===== src/rtl/switch_alu_pkg.sv =====
// Shared types and constants for the switch-driven ALU core.
package switch_alu_pkg;

    typedef enum logic [1:0] {
        PH_OPCODE = 2'd0,
        PH_SRC1   = 2'd1,
        PH_SRC2   = 2'd2,
        PH_EXEC   = 2'd3
    } phase_e;

    localparam logic [3:0] OP_ADD    = 4'd0;
    localparam logic [3:0] OP_SUB    = 4'd1;
    localparam logic [3:0] OP_AND    = 4'd2;
    localparam logic [3:0] OP_OR     = 4'd3;
    localparam logic [3:0] OP_XOR    = 4'd4;
    localparam logic [3:0] OP_NOT    = 4'd5;
    localparam logic [3:0] OP_SHL    = 4'd6;
    localparam logic [3:0] OP_SHR    = 4'd7;
    localparam logic [3:0] OP_MOV    = 4'd8;
    localparam logic [3:0] OP_LDI    = 4'd9;
    localparam logic [3:0] OP_INC    = 4'd10;
    localparam logic [3:0] OP_DEC    = 4'd11;
    localparam logic [3:0] OP_NOP_LO = 4'd12;  // 12..15 are all NOP

    localparam logic [1:0] DM_OPCODE  = 2'd0;
    localparam logic [1:0] DM_REG_ID  = 2'd1;
    localparam logic [1:0] DM_REG_VAL = 2'd2;

endpackage


===== src/rtl/switch_alu_core_if.sv =====
// Switch/button inputs and display/flag outputs of the ALU core.
interface switch_alu_core_if #(
    parameter int WIDTH    = 8,
    parameter int NUM_REGS = 8,
    parameter int SW_WIDTH = 4
);
    localparam int RW = $clog2(NUM_REGS);

    logic [SW_WIDTH-1:0] inputs;
    logic                step_n;
    logic                show_n;
    logic [1:0]          phase;
    logic [3:0]          opcode;
    logic [RW-1:0]       sel_reg;
    logic [1:0]          disp_mode;
    logic [WIDTH-1:0]    disp_value;
    logic                carry;
    logic                zero;
    logic                done;

    modport master (
        output inputs, step_n, show_n,
        input  phase, opcode, sel_reg, disp_mode, disp_value, carry, zero, done
    );

    modport slave (
        input  inputs, step_n, show_n,
        output phase, opcode, sel_reg, disp_mode, disp_value, carry, zero, done
    );
endinterface


===== src/rtl/switch_alu_core_button_conditioner.sv =====
// Synchronises a raw active-low button, debounces it and emits a
// one-cycle press pulse on the accepted released->pressed change.
module button_conditioner #(
    parameter int DEBOUNCE = 16
) (
    input  logic clock,
    input  logic reset_n,
    input  logic btn_n,
    output logic press
);
    localparam int CW = $clog2(DEBOUNCE + 1);

    logic [1:0]    sync_q;
    logic          level_q;
    logic [CW-1:0] cnt_q;
    logic          differ;
    logic          settle;

    // settle fires on the DEBOUNCE-th consecutive differing cycle
    assign differ = sync_q[1] != level_q;
    assign settle = differ && (cnt_q == CW'(DEBOUNCE - 1));
    assign press  = settle && level_q;

    always_ff @(posedge clock or negedge reset_n) begin
        if (!reset_n) begin
            sync_q  <= 2'b11;
            level_q <= 1'b1;
            cnt_q   <= '0;
        end else begin
            sync_q <= {sync_q[0], btn_n};
            if (!differ || settle) cnt_q <= '0;
            else                   cnt_q <= cnt_q + 1'b1;
            if (settle) level_q <= sync_q[1];
        end
    end
endmodule


===== src/rtl/switch_alu_core.sv =====
// Four-phase operator-entry FSM around an N x WIDTH register file and a
// 12-op ALU, stepped by a debounced button and observed via the display outputs.
module switch_alu_core
    import switch_alu_pkg::*;
#(
    parameter int WIDTH    = 8,
    parameter int NUM_REGS = 8,
    parameter int SW_WIDTH = 4,
    parameter int DEBOUNCE = 16
) (
    input logic               clock,
    input logic               reset_n,
    switch_alu_core_if.slave  bus
);
    localparam int RW = $clog2(NUM_REGS);

    logic                            step_p, show_p;
    phase_e                          phase_q;
    logic [3:0]                      opcode_q;
    logic [RW-1:0]                   src1_q, src2_q;
    logic [WIDTH-1:0]                imm_q;
    logic                            exec_pending_q;
    logic [NUM_REGS-1:0][WIDTH-1:0]  rf_q;
    logic                            carry_q, zero_q, done_q, show_q;
    logic                            enter_op_d;
    logic [WIDTH+1:0]                alu_d;
    logic [RW-1:0]                   sel_w;
    logic [1:0]                      mode_w;

    button_conditioner #(.DEBOUNCE(DEBOUNCE)) u_step (
        .clock(clock), .reset_n(reset_n), .btn_n(bus.step_n), .press(step_p)
    );
    button_conditioner #(.DEBOUNCE(DEBOUNCE)) u_show (
        .clock(clock), .reset_n(reset_n), .btn_n(bus.show_n), .press(show_p)
    );

    // Returns {write_enable, carry, result}
    function automatic logic [WIDTH+1:0] alu(input logic [3:0] op,
                                             input logic [WIDTH-1:0] a, b, imm);
        logic [WIDTH:0]   s;
        logic [WIDTH-1:0] r;
        logic             c, wr;
        s = '0; r = '0; c = 1'b0; wr = 1'b1;
        case (op)
            OP_ADD: begin s = {1'b0, a} + {1'b0, b}; r = s[WIDTH-1:0]; c = s[WIDTH]; end
            OP_SUB: begin r = a - b; c = a < b; end
            OP_AND: r = a & b;
            OP_OR:  r = a | b;
            OP_XOR: r = a ^ b;
            OP_NOT: r = ~a;
            OP_SHL: begin r = {a[WIDTH-2:0], 1'b0}; c = a[WIDTH-1]; end
            OP_SHR: begin r = {1'b0, a[WIDTH-1:1]}; c = a[0]; end
            OP_MOV: r = b;
            OP_LDI: r = imm;
            OP_INC: begin s = {1'b0, a} + (WIDTH+1)'(1); r = s[WIDTH-1:0]; c = s[WIDTH]; end
            OP_DEC: begin r = a - WIDTH'(1); c = (a == '0); end
            default: wr = 1'b0;
        endcase
        return {wr, c, r};
    endfunction

    assign alu_d = alu(opcode_q, rf_q[src1_q], rf_q[src2_q], imm_q);

    // Staying in or returning to OPCODE clears the show flag, beating a toggle
    assign enter_op_d = (phase_q == PH_OPCODE) ||
                        (phase_q == PH_EXEC && !exec_pending_q && step_p);

    always_ff @(posedge clock or negedge reset_n) begin
        if (!reset_n) begin
            phase_q        <= PH_OPCODE;
            opcode_q       <= '0;
            src1_q         <= '0;
            src2_q         <= '0;
            imm_q          <= '0;
            exec_pending_q <= 1'b0;
            rf_q           <= '0;
            carry_q        <= 1'b0;
            zero_q         <= 1'b0;
            done_q         <= 1'b0;
            show_q         <= 1'b0;
        end else begin
            done_q <= 1'b0;
            case (phase_q)
                PH_OPCODE: begin
                    opcode_q <= bus.inputs[3:0];
                    if (step_p) phase_q <= PH_SRC1;
                end
                PH_SRC1: begin
                    src1_q <= bus.inputs[RW-1:0];
                    if (step_p) phase_q <= PH_SRC2;
                end
                PH_SRC2: begin
                    src2_q <= bus.inputs[RW-1:0];
                    imm_q  <= WIDTH'(bus.inputs);
                    if (step_p) begin
                        phase_q        <= PH_EXEC;
                        exec_pending_q <= 1'b1;
                    end
                end
                PH_EXEC: begin
                    if (exec_pending_q) begin
                        exec_pending_q <= 1'b0;
                        done_q         <= 1'b1;
                        if (alu_d[WIDTH+1]) begin
                            rf_q[src1_q] <= alu_d[WIDTH-1:0];
                            carry_q      <= alu_d[WIDTH];
                            zero_q       <= (alu_d[WIDTH-1:0] == '0);
                        end
                    end else if (step_p) begin
                        phase_q <= PH_OPCODE;
                    end
                end
                default: phase_q <= PH_OPCODE;
            endcase
            if (enter_op_d)  show_q <= 1'b0;
            else if (show_p) show_q <= ~show_q;
        end
    end

    assign sel_w  = (phase_q == PH_SRC2) ? src2_q : src1_q;
    assign mode_w = (phase_q == PH_OPCODE) ? DM_OPCODE :
                    (show_q ? DM_REG_VAL : DM_REG_ID);

    assign bus.phase      = phase_q;
    assign bus.opcode     = opcode_q;
    assign bus.sel_reg    = sel_w;
    assign bus.disp_mode  = mode_w;
    assign bus.disp_value = (mode_w == DM_REG_VAL) ? rf_q[sel_w] : '0;
    assign bus.carry      = carry_q;
    assign bus.zero       = zero_q;
    assign bus.done       = done_q;
endmodule


===== src/flat_wrapper.sv =====
// flat-port wrapper written by rule: the top's interface ports become plain ports
module switch_alu_core_flat import switch_alu_pkg::*;
#(
    parameter int WIDTH    = 8,
    parameter int NUM_REGS = 8,
    parameter int SW_WIDTH = 4,
    parameter int DEBOUNCE = 16
)
  (clock, reset_n, bus_inputs, bus_step_n, bus_show_n, bus_phase, bus_opcode, bus_sel_reg, bus_disp_mode, bus_disp_value, bus_carry, bus_zero, bus_done);
  switch_alu_core_if #(.WIDTH(WIDTH), .NUM_REGS(NUM_REGS), .SW_WIDTH(SW_WIDTH)) bus_i ();
  input logic clock;
  input logic reset_n;
  input wire logic [$bits(bus_i.inputs)-1:0] bus_inputs;
  input wire logic [$bits(bus_i.step_n)-1:0] bus_step_n;
  input wire logic [$bits(bus_i.show_n)-1:0] bus_show_n;
  output wire logic [$bits(bus_i.phase)-1:0] bus_phase;
  output wire logic [$bits(bus_i.opcode)-1:0] bus_opcode;
  output wire logic [$bits(bus_i.sel_reg)-1:0] bus_sel_reg;
  output wire logic [$bits(bus_i.disp_mode)-1:0] bus_disp_mode;
  output wire logic [$bits(bus_i.disp_value)-1:0] bus_disp_value;
  output wire logic [$bits(bus_i.carry)-1:0] bus_carry;
  output wire logic [$bits(bus_i.zero)-1:0] bus_zero;
  output wire logic [$bits(bus_i.done)-1:0] bus_done;
  assign bus_i.inputs = bus_inputs;
  assign bus_i.step_n = bus_step_n;
  assign bus_i.show_n = bus_show_n;
  assign bus_phase = bus_i.phase;
  assign bus_opcode = bus_i.opcode;
  assign bus_sel_reg = bus_i.sel_reg;
  assign bus_disp_mode = bus_i.disp_mode;
  assign bus_disp_value = bus_i.disp_value;
  assign bus_carry = bus_i.carry;
  assign bus_zero = bus_i.zero;
  assign bus_done = bus_i.done;
  switch_alu_core #(.WIDTH(WIDTH), .NUM_REGS(NUM_REGS), .SW_WIDTH(SW_WIDTH), .DEBOUNCE(DEBOUNCE)) u_core (.clock(clock), .reset_n(reset_n), .bus(bus_i));
endmodule

===== config.mk =====
export PLATFORM = ihp-sg13g2
export DESIGN_NAME = switch_alu_core_flat
export DESIGN_NICKNAME = d
export VERILOG_FILES = /design/src/rtl/switch_alu_pkg.sv /design/src/rtl/switch_alu_core_if.sv /design/src/rtl/switch_alu_core_button_conditioner.sv /design/src/rtl/switch_alu_core.sv /design/src/flat_wrapper.sv
export SDC_FILE = /design/constraint.sdc
export NUM_CORES = 1
export LEC_CHECK = 0
export ABC_CLOCK_PERIOD_IN_PS = 2650
export BUFFER_PORTS_ARGS = -buffer_cell sg13g2_buf_2
export CAP_MARGIN = 20
export CORE_AREA = 22 22 291 227
export DETAILED_ROUTE_END_ITERATION = 12
export DIE_AREA = 0 0 313 249
export GPL_TIMING_DRIVEN = 0
export HOLD_SLACK_MARGIN = 0.12
export SLEW_MARGIN = 40
export SYNTH_ARGS = -nofsm -noshare
export SYNTH_HDL_FRONTEND = slang
export SYNTH_HIERARCHICAL = 1
export SYNTH_SLANG_ARGS = --single-unit
export TNS_END_PERCENT = 1

===== constraint.sdc =====
create_clock -name clock -period 2.65 [get_ports clock]
set_clock_uncertainty 0.1 [all_clocks]
set_input_delay 0.53 -clock clock [delete_from_list [all_inputs] [get_ports clock]]
set_output_delay 0.53 -clock clock [all_outputs]
set_load 0.005 [all_outputs]

==> reports/metrics.csv, run 1 <==
stage,metric,value,unit
floorplan,starting density of the core,0.2449,
status,violated checks,max-fanout violations,
timing,FMAX,386.7,MHz
logic_synthesis,"Top FF cell, synth",dfrbpq_1,
timing,hold_ws,0.1896,ns
floorplan,Tapcells,0,
floorplan,Die Wd,313,um
route,overall routed net length,37270,um
worst_setup_path,CP most frequent cell,buf_8,
timing,RSZ-0062 raised after global routing,yes,
global_routing,gr usage total,0.06205,
cells_and_area,post-layout util,0.2927,
cts,CTS tree,done,
worst_setup_path,r2r setup slk,0.06,ns
timing,fin crit share,0.9759,
power_and_ir_drop,Gate power share,0.060,
power_and_ir_drop,Leak,2522,nW
global_routing,largest net degree at the start of global routing,17,
floorplan,Die H,249,um
cells_and_area,fin nets,1030,
cts,Worst-Skew Late Latency,0.31,ns
logic_synthesis,commonest cells in the netlist,"98 x dfrbpq_1, 93 x nand2_1, 78 x nor2_1, 78 x o21ai_1, 66 x a21oi_1",
logic_synthesis,top post-synthesis cells by area,"dfrbpq_1 36%, mux4_1 11%, mux2_1 6.5%, o21ai_1 5.3%, nand2_1 5.0%",
floorplan,die area,0.07794,mm^2
logic_synthesis,sequential share of the synthesized area,0.3573,
route,Metal3 wire length,17820,um
cts,TritonCTS sink count,98,
job,Max Cap Viol,0,
worst_setup_path,crit path max fanout,8,
timing,Final Hold Viols,0,
logic_synthesis,top-count cell post-synth,dfrbpq_1,
route,DRC Markers,0,
logic_synthesis,simple-gate share of the synthesized area,0.2196,
worst_setup_path,"Arr. time, crit path",2.66,ns
worst_setup_path,RR Startpoint,u_core/src1_q[0],
power_and_ir_drop,maximum VDD drop,0.004260,V
cts,Bufs on Longest Clock Path,2,
floorplan,Top-Level Pins,30,
power_and_ir_drop,clock power share,0.385,
logic_synthesis,Mapped Cells,852,
worst_setup_path,cell family with most CP delay,buffers and inverters,
logic_synthesis,post-synthesis cell type count,39,
route,Avg WL per Cell,36.04,um
route,Final ANT Viol Nets,0,
global_routing,grt total ovfl,0,
cts,htree depth,4,
worst_setup_path,Crit-path slowest cell,dfrbpq_2,
worst_setup_path,category of the critical setup timing path,reg -> reg,
cts,Num CTS Buffers,17,
placed_design,global placer's final weighted congestion,0.4899,
worst_setup_path,Worst setup EP type,flip-flop,
route,initial drt markers,456,
hold_path,worst hold stages,2,
logic_synthesis,"Cell Area, Synth",0.01344,mm^2
timing,max-slew violation count,0,
logic_synthesis,top cell type's share of synthesized area,0.3573,
global_routing,vias in the first global route,7402,
status,status,"finished, violations left",
hold_path,HP Start,u_core/bus.zero,
worst_setup_path,Levels on crit path,19,
global_routing,initial antenna violation count,0,
logic_synthesis,"area leader, netlist",dfrbpq_1,
cells_and_area,Antenna Cells,0,
logic_synthesis,syn nets,860,
logic_synthesis,synth warn,6,
placed_design,DPL Wire Length,28770,um
route,drt pass-1 iters,4,
logic_synthesis,number of synthesized register bits,98,
timing,max-fanout violation count,1,
global_routing,first-pass GRT wire length,54730,um
timing,Worst-Margin Slew,0.7911,ns
timing,slew margin rel.,0.6845,
timing,Setup Viol. Count Final,0,
route,drt via density,7.256,
logic_synthesis,Compound-Gate Fraction of Synth Area,0.1486,
floorplan,core footprint,0.05487,mm^2
worst_setup_path,Critical Path Source Type,flip-flop,
worst_setup_path,Worst R2R End,u_core/bus.zero,
worst_setup_path,CP required,2.73,ns
route,routed length on Metal4,2539,um
logic_synthesis,syn_area_per_cell,15.77,um^2
logic_synthesis,xor/xnor share of the synthesized area,0.02269,
hold_path,Hold WC Path Type,reg -> reg,
route,Vias,7503,
power_and_ir_drop,Pwr Density,226.1,mW/mm^2
cells_and_area,share of layout cells above drive strength 1,0.1789,
power_and_ir_drop,Net Sw Power,0.6123,mW
power_and_ir_drop,Pint,3.016,mW
logic_synthesis,main combinational cell family by area after synthesis,simple AND/OR/NAND/NOR gates,
power_and_ir_drop,Sequential Power Share,0.555,
timing,Final min period,2.586,ns
worst_setup_path,Worst path max stage delay,0.22,ns
cts,Clock transition at path regs,0.03,ns
worst_setup_path,CP Buf/Inv Count,9,
worst_setup_path,reg2reg path depth,19,
placed_design,I/O Buffers,29,
logic_synthesis,mux contribution to synthesized area,0.1741,
route,Metal2 Wirelength,16710,um
timing,setup TNS,0,ns
hold_path,WHS Endpoint,u_core/bus.zero,
cells_and_area,Layout area overhead,19.51,%
power_and_ir_drop,sw frac,0.1686,
cts,Root Buffer,buf_8,
worst_setup_path,"Cell Chain, Critical Path",buf_8 -> buf_8 -> buf_8 -> mux2_1 -> mux4_1 -> a21oi_2 -> buf_2 -> buf_4 -> buf_2 -> buf_4 -> nand3_1 -> nand3_1 -> a21o_1 -> nand4_1 -> a221oi_1 -> buf_2 -> buf_8 -> nand4_1 -> o21ai_1,
floorplan,Rows,54,
-- worst register-to-register path, delay by kind of cell (launching register included) --
kind | cells | stage delay (ns)
flops | 1 | 0.22
simple gates | 4 | 0.42
buf+inv | 9 | 0.91
compound gates | 4 | 0.45
mux | 2 | 0.37
-- cells in the final DEF (no fill, tap or decap), types with 19 or more instances in the layout --
cell type,instances
buf_1,114
a22oi_1,19
inv_1,39
dfrbpq_1,94
mux4_1,38
mux2_1,45
buf_4,20
nand2_1,89
a221oi_1,19
buf_8,30
buf_2,65
nor2_1,76
o21ai_1,78
nand3_1,32
and2_1,22
a21oi_1,55
-- state kept, by name (all words and copies together), names as in the netlist, 2 cells and up --
signal and count:
u_core/u_show/cnt_q 5, u_core/u_step/sync_q 2, u_core/rf_q 64, u_core/bus.opcode 4, u_core/imm_q 2, u_core/src2_q 2, u_core/u_step/cnt_q 5, u_core/bus.phase 2
u_core/u_show/sync_q 2, u_core/src1_q 3
-- area by class of cell --
type                            count  area, um^2
Fill cell                        3646       38810
Inverter                           28       168.7
Timing Repair Buffer              155        1611
Clock inverter                     14       76.20
Clock buffer                       17       749.3
Buffer                             77       903.6
Sequential cell                    98        4808
Multi-Input combinational cell    645        7740
-- worst max path at each step --
stage | start | endpoint
6_report | u_core/src1_q[0] | u_core/bus.zero
2_1_floorplan | u_core/bus.phase[1] | bus_disp_value[0]
4_1_cts | u_core/src1_q[0] | u_core/bus.zero
3_5_place_dp | u_core/src2_q[0] | u_core/bus.zero
5_1_grt | u_core/src1_q[2] | u_core/rf_q[39]
3_3_place_gp | u_core/bus.phase[1] | bus_disp_value[6]
-- routing by layer --
metal,global-route usage,part of all wire,vias to the layer above
Metal1,-,-,3516
Metal2,0.1373,0.45,3569
Metal3,0.1091,0.48,402
Metal4,0.003541,0.068,16
Metal5,0.001226,0.0053,-
-- through the flow --
step                cells  area [um^2]  power, mW  setup slack (ns)
global placement      881        13700      2.211           -0.1587
finish               1034        16060      3.631           0.06395
CTS                   996        15520      3.634           -0.1351
detailed placement    954        14230      2.225           -0.9001
global route         1034        16060      3.722          -0.05398
floorplan             852        13440      2.143            0.4206
-- kinds of logic after synthesis --
group	Yosys count
xor gates and xnor gates	21
muxes	87
and+or+nand+nor	339
AOI/OAI and AO/OA	198
DFF	98
buffers and inverters	109
-- power groups by stage --
stage	Sequential, mW	Combinational, mW	Clock (mW)
after detailed placement	2.03	0.194	0
after global placement	2.04	0.176	0
after global routing	2.01	0.233	1.48
after CTS	2.01	0.203	1.42
after floorplan	2.03	0.112	0
final	2.01	0.219	1.40
-- what timing repair did --
action                     CTS  global route
hold endpoints to repair     2             0
hold buffers                 2             0
resized for setup           82            54
setup endpoints to repair   76            59
pin swaps                   10            32
setup buffers               10            41
Power figures use the tool's default switching activity.
==> run 2, diff against run 1 <==
--- a/config.mk
+++ b/config.mk
@@ -8,11 +8,13 @@
 export ABC_CLOCK_PERIOD_IN_PS = 2650
 export BUFFER_PORTS_ARGS = -buffer_cell sg13g2_buf_2
 export CAP_MARGIN = 20
+export CELL_PAD_IN_SITES_DETAIL_PLACEMENT = 1
+export CELL_PAD_IN_SITES_GLOBAL_PLACEMENT = 2
 export CORE_AREA = 22 22 291 227
 export DETAILED_ROUTE_END_ITERATION = 12
 export DIE_AREA = 0 0 313 249
 export GPL_TIMING_DRIVEN = 0
-export HOLD_SLACK_MARGIN = 0.12
+export PLACE_DENSITY_LB_ADDON = 0.1
 export SLEW_MARGIN = 40
 export SYNTH_ARGS = -nofsm -noshare
 export SYNTH_HDL_FRONTEND = slang
==> run 2 against run 1 <==
Net effect: the run ends with max-fanout violations, negative setup slack unresolved; via count is 5.7% lower; power grew 2.0%; maximum frequency down 2.8%; global-route usage rose by 1.8 points; sequential share of layout area shrank 0.60 points; final cell count fell by 0.39%; die area did not move; utilization increased by 0.60 points.
==> reports/metrics.csv, run 2 (synthesized netlist as in run 1, its figures left out) <==
stage,metric,value,unit
status,status,"finished, violations left",
status,violated checks,"max-fanout violations, negative setup slack",
cts,CTS tree,done,
cts,Worst-Skew Late Latency,0.31,ns
cells_and_area,"Most flops, register",u_core/rf_q,
hold_path,Hold WC Path Type,reg -> reg,
worst_setup_path,Worst R2R End,u_core/bus.zero,
job,Max Cap Viol,0,
route,drt via density,6.867,
cts,Root Buffer,buf_8,
route,routed length on Metal4,633,um
cells_and_area,most frequent cells in the layout,"101 x buf_1, 94 x dfrbpq_1, 88 x nand2_1",
floorplan,die area,0.07794,mm^2
worst_setup_path,"Cell Chain, Critical Path",buf_8 -> buf_16 -> mux2_1 -> mux2_1 -> a221oi_1 -> buf_2 -> buf_8 -> and4_2 -> nand3_1 -> nand3_1 -> a21o_1 -> nand4_1 -> a221oi_1 -> buf_2 -> buf_8 -> nand4_1 -> o21ai_1,
worst_setup_path,CP Buf/Inv Count,6,
cells_and_area,max FFs per register,64,
floorplan,starting density of the core,0.2449,
cts,Num CTS Buffers,17,
cells_and_area,Layout fillers,3936,
route,overall routed net length,47130,um
timing,Final min period,2.660,ns
cells_and_area,Antenna Cells,0,
timing,fin crit share,1.004,
cells_and_area,Final Instance Area,0.01639,mm^2
timing,Final Hold Viols,0,
worst_setup_path,Crit-path slowest cell,nand4_1,
power_and_ir_drop,maximum VDD drop,0.02172,V
timing,max-fanout violation count,1,
placed_design,I/O Buffers,29,
timing,slew margin rel.,0.7391,
cells_and_area,Layout area overhead,21.97,%
worst_setup_path,RR Startpoint,u_core/src1_q[0],
floorplan,Die H,249,um
worst_setup_path,"Arr. time, crit path",2.73,ns
cells_and_area,"commonest non-fill, non-tap cell in the layout",buf_1,
worst_setup_path,category of the critical setup timing path,reg -> reg,
timing,Setup Viol. Count Final,1,
route,Final ANT Viol Nets,0,
timing,Worst-Margin Slew,0.6542,ns
cts,htree depth,4,
floorplan,Die Wd,313,um
power_and_ir_drop,Pwr Density,226.0,mW/mm^2
timing,RSZ-0062 raised after global routing,yes,
route,DRC Markers,0,
route,Metal3 wire length,25410,um
route,Avg WL per Cell,45.76,um
floorplan,core footprint,0.05487,mm^2
cts,TritonCTS sink count,98,
floorplan,Tapcells,0,
cells_and_area,share of layout cells above drive strength 1,0.2000,
route,Metal2 Wirelength,21090,um
timing,FMAX,375.9,MHz
hold_path,HP Start,u_core/u_show/sync_q[0],
worst_setup_path,cell family with most CP delay,simple AND/OR/NAND/NOR gates,
global_routing,initial antenna violation count,0,
cts,number of hold buffers added after CTS,0,
global_routing,grt total ovfl,0,
worst_setup_path,crit path max fanout,8,
placed_design,global placer's final weighted congestion,0.4646,
worst_setup_path,r2r setup slk,-0.01,ns
power_and_ir_drop,Leak,2427,nW
route,Vias,7073,
floorplan,Top-Level Pins,30,
cells_and_area,top flop regs,"u_core/rf_q (64), u_core/u_show/cnt_q (5), u_core/u_step/cnt_q (5)",
global_routing,gr usage total,0.07992,
global_routing,first-pass GRT wire length,67300,um
cts,Clock transition at path regs,0.03,ns
timing,max-slew violation count,0,
route,drt pass-1 iters,5,
route,initial drt markers,269,
worst_setup_path,Critical Path Source Type,flip-flop,
placed_design,DPL Wire Length,35830,um
placed_design,DP Area,0.01424,mm^2
global_routing,largest net degree at the start of global routing,17,
timing,final worst-path setup slack,-0.01003,ns
worst_setup_path,Worst setup EP type,flip-flop,
floorplan,Rows,54,
global_routing,vias in the first global route,7804,
hold_path,worst hold stages,0,
worst_setup_path,CP required,2.72,ns
cts,Bufs on Longest Clock Path,2,
hold_path,WHS Endpoint,u_core/u_show/sync_q[1],
worst_setup_path,reg2reg path depth,17,
timing,setup TNS,-0.01003,ns
worst_setup_path,Worst path max stage delay,0.26,ns
worst_setup_path,CP most frequent cell,buf_8,
cells_and_area,fin nets,1026,
==> run 2: worst max-delay path by stage <==
stage / depth (start not counted) / slack (ns) / end / start
3_3_place_gp: 11 / -0.33 / bus_disp_value[7] / u_core/bus.phase[1]
5_1_grt: 17 / -0.18 / u_core/bus.zero / u_core/src1_q[0]
2_1_floorplan: 10 / 0.42 / bus_disp_value[0] / u_core/bus.phase[1]
4_1_cts: 18 / -0.05 / u_core/bus.zero / u_core/src1_q[0]
6_report: 17 / -0.01 / u_core/bus.zero / u_core/src1_q[0]
3_5_place_dp: 19 / -1.07 / u_core/bus.zero / u_core/src1_q[0]
==> run 2: report_power, final <==
group / total (mW) / internal [mW] / switching (mW)
Clock: 1.45 / 0.921 / 0.524
Combinational: 0.242 / 0.0951 / 0.147
Sequential: 2.01 / 2.01 / 0.00743
==> run 2: layout make-up <==
type	count	area (um^2)	area share
timing repair buffer	152	1829	0.1116
buffer	76	981.6	0.05990
inverter	28	166.9	0.01019
sequential	98	4808	0.2934
multi-input combinational	645	7777	0.4745
clock buffer	17	749.3	0.04573
clock inverter	14	76.20	0.004650
==> run 2: stage by stage <==
stage                     worst slack, ns  hold slack [ns]  instances  utilization  total power, mW
final                            -0.01003          0.09594       1030       0.2987            3.703
after global routing              -0.1759          0.09955       1030       0.2987            3.806
after CTS                        -0.05286          0.09508       1018       0.2906            3.719
after detailed placement           -1.074          0.08661        955       0.2595            2.246
after global placement            -0.3251          0.08415        881       0.2497            2.236
after floorplan                    0.4206          0.08358        852            -            2.143
==> run 2: what timing repair did <==
item                       in CTS  in global routing
setup buffers                  37                 13
pin swaps                      33                 29
resized for setup             130                 43
setup endpoints to repair      77                 50
==> run 2: per-layer routing <==
layer,global-route usage,part of all wire
Metal2,0.1627,0.45
Metal4,0.0006639,0.013
Metal3,0.1562,0.54
Metal5,0,0
==> run 3, diff against run 2 <==
--- a/config.mk
+++ b/config.mk
@@ -10,9 +10,9 @@
 export CAP_MARGIN = 20
 export CELL_PAD_IN_SITES_DETAIL_PLACEMENT = 1
 export CELL_PAD_IN_SITES_GLOBAL_PLACEMENT = 2
-export CORE_AREA = 22 22 291 227
+export CORE_AREA = 22 22 228 180
 export DETAILED_ROUTE_END_ITERATION = 12
-export DIE_AREA = 0 0 313 249
+export DIE_AREA = 0 0 250 202
 export GPL_TIMING_DRIVEN = 0
 export PLACE_DENSITY_LB_ADDON = 0.1
 export SLEW_MARGIN = 40
==> run 3 against run 2 <==
Net effect: the run ends with max-fanout violations unresolved; sequential share of layout area is 0.13 points lower; via count is 5.2% higher; setup slack better by 0.028 ns; non-clock buffer count is 15 higher; critical path type unchanged; first-iteration DRC count is 47% higher; maximum frequency is 1.0% higher; global-route usage is 2.8 points higher; clock power hardly changed; wire length is 11% lower; final cell count is 1.5% higher; register-to-register slack better by 0.03 ns; sequential cell count stayed put.
==> reports/metrics.csv, run 3 (synthesized netlist as in run 1, its figures left out) <==
stage,metric,value,unit
worst_setup_path,CP required,2.71,ns
cells_and_area,Final Instance Area,0.01647,mm^2
status,status,"finished, violations left",
cts,number of hold buffers added after CTS,0,
timing,hold_ws,0.09931,ns
worst_setup_path,CP most frequent cell,a221oi_1,
hold_path,worst hold stages,0,
placed_design,global placer's final weighted congestion,0.4833,
status,violated checks,max-fanout violations,
global_routing,initial antenna violation count,0,
hold_path,WHS Endpoint,u_core/u_show/sync_q[1],
job,Max Cap Viol,0,
worst_setup_path,RR Startpoint,u_core/src1_q[2],
cells_and_area,most frequent cells in the layout,"121 x buf_1, 93 x dfrbpq_1, 91 x nand2_1",
route,Final ANT Viol Nets,0,
timing,max-fanout violation count,1,
cells_and_area,"commonest non-fill, non-tap cell in the layout",buf_1,
worst_setup_path,reg2reg path depth,16,
global_routing,vias in the first global route,7605,
cts,Root Buffer,buf_8,
cts,TritonCTS sink count,98,
worst_setup_path,cell family with most CP delay,compound AO/OA/AOI/OAI gates,
route,overall routed net length,41980,um
cts,Num CTS Buffers,17,
cts,Clock transition at path regs,0.03,ns
route,routed length on Metal4,1151,um
global_routing,largest net degree at the start of global routing,17,
placed_design,"worst slack, placed",-1.016,ns
power_and_ir_drop,Net Sw Power,0.6431,mW
route,Vias,7442,
floorplan,starting density of the core,0.4210,
timing,final worst-path setup slack,0.01759,ns
placed_design,DP Area,0.01424,mm^2
worst_setup_path,Worst setup EP type,flip-flop,
cts,htree depth,4,
cts,CTS tree,done,
route,Metal3 wire length,20300,um
worst_setup_path,"Cell Chain, Critical Path",buf_16 -> mux2_1 -> mux2_1 -> a221oi_1 -> buf_4 -> buf_8 -> and2_1 -> a221oi_1 -> buf_2 -> nor3_1 -> a21oi_1 -> xnor2_1 -> a221oi_1 -> buf_2 -> nand4_1 -> o21ai_1,
floorplan,Top-Level Pins,30,
route,drt via density,7.122,
power_and_ir_drop,clock power share,0.387,
worst_setup_path,Worst path max stage delay,0.23,ns
timing,fin crit share,0.9934,
placed_design,I/O Buffers,29,
power_and_ir_drop,Pint,3.018,mW
cells_and_area,max FFs per register,64,
cells_and_area,Antenna Cells,0,
worst_setup_path,Worst R2R End,u_core/bus.zero,
power_and_ir_drop,Pwr Density,222.4,mW/mm^2
placed_design,placed cells,955,
worst_setup_path,category of the critical setup timing path,reg -> reg,
worst_setup_path,CP Buf/Inv Count,5,
cells_and_area,share of layout cells above drive strength 1,0.1933,
worst_setup_path,crit path max fanout,8,
hold_path,HP Start,u_core/u_show/sync_q[0],
global_routing,Metal3 Usage GRT,0.1903,
timing,RSZ-0062 raised after global routing,yes,
cts,Worst-Skew Late Latency,0.31,ns
timing,Final Hold Viols,0,
cells_and_area,"Most flops, register",u_core/rf_q,
floorplan,Die Wd,250,um
route,Avg WL per Cell,40.17,um
cells_and_area,non-filler instance count after layout,1045,
floorplan,Die H,202,um
timing,FMAX,379.9,MHz
timing,Setup Viol. Count Final,0,
worst_setup_path,Critical Path Source Type,flip-flop,
timing,max-slew violation count,0,
floorplan,die area,0.05050,mm^2
route,Metal2 Wirelength,20490,um
cells_and_area,Layout area overhead,22.55,%
floorplan,Tapcells,0,
cts,Bufs on Longest Clock Path,2,
global_routing,gr usage total,0.1078,
worst_setup_path,Levels on crit path,16,
floorplan,core footprint,0.03191,mm^2
floorplan,Rows,41,
power_and_ir_drop,maximum VDD drop,0.003199,V
route,drt pass-1 iters,4,
cells_and_area,Layout fillers,2128,
global_routing,grt total ovfl,0,
timing,Worst-Margin Slew,0.8136,ns
timing,slew margin rel.,0.6755,
route,DRC Markers,0,
worst_setup_path,Crit-path slowest cell,dfrbpq_2,
route,initial drt markers,395,
power_and_ir_drop,Sequential Power Share,0.550,
global_routing,Metal2 usage,0.2435,
worst_setup_path,"Arr. time, crit path",2.70,ns
worst_setup_path,r2r setup slk,0.02,ns
global_routing,first-pass GRT wire length,60680,um
power_and_ir_drop,Gate power share,0.063,
cells_and_area,fin nets,1041,
hold_path,Hold WC Path Type,reg -> reg,
power_and_ir_drop,Leak,980.4,nW
global_routing,global route hottest layer,Metal2,
power_and_ir_drop,sw frac,0.1756,
cells_and_area,top flop regs,"u_core/rf_q (64), u_core/u_show/cnt_q (5), u_core/u_step/cnt_q (5)",
timing,Final min period,2.632,ns
placed_design,DPL Wire Length,31590,um
global_routing,grt Metal4 use,0.002396,
-- run 3: stage by stage --
step | total power, mW | util | setup TNS [ns]
floorplan | 2.143 | - | 0
global placement | 2.217 | 0.4292 | -1.008
detailed placement | 2.234 | 0.4461 | -42.19
CTS | 3.673 | 0.4988 | -0.3067
global route | 3.751 | 0.5159 | -1.820
finish | 3.662 | 0.5159 | 0
-- run 3: how the worst max path moves through the flow --
| stage | endpoint | startpoint | slack [ns] |
|---|---|---|---|
| floorplan | bus_disp_value[0] | u_core/bus.phase[1] | 0.42 |
| global placement | bus_disp_value[7] | u_core/bus.phase[1] | -0.17 |
| detailed placement | u_core/bus.zero | u_core/src2_q[0] | -1.02 |
| CTS | u_core/rf_q[15] | u_core/src2_q[0] | -0.04 |
| global route | u_core/bus.zero | u_core/src1_q[2] | -0.12 |
| finish | u_core/bus.zero | u_core/src1_q[2] | 0.02 |
-- run 3: final cells by class --
class	instances	area [um^2]	share of cell area
plain buffers	71	907.2	0.05510
clock buffers	17	749.3	0.04551
inverters	28	165.1	0.01003
multi-input cells	645	7769	0.4718
repair buffers	172	1989	0.1208
flip-flops and latches	98	4810	0.2921
clock inverters	14	76.20	0.004628
-- run 3: timing repair --
| action | CTS | global route |
|---|---|---|
| pin swaps | 25 | 40 |
| setup buffers | 36 | 35 |
| setup endpoints to repair | 77 | 52 |
| endpoints found under the hold margin | 0 | 0 |
| gates cloned | 0 | 0 |
| gates resized for setup | 115 | 63 |
-- run 3: routing by layer --
| layer | share of wire | vias up |
|---|---|---|
| Metal5 | 0.00091 | - |
| Metal4 | 0.027 | 3 |
| Metal3 | 0.48 | 187 |
| Metal2 | 0.49 | 3711 |
| Metal1 | - | 3541 |
-- run 3: power groups by stage --
stage / registers [mW] / logic (mW) / clock network (mW)
after floorplan: 2.03 / 0.112 / 0
after global placement: 2.04 / 0.182 / 0
after detailed placement: 2.03 / 0.202 / 0
after CTS: 2.01 / 0.223 / 1.44
after global routing: 2.01 / 0.244 / 1.49
final: 2.01 / 0.230 / 1.42
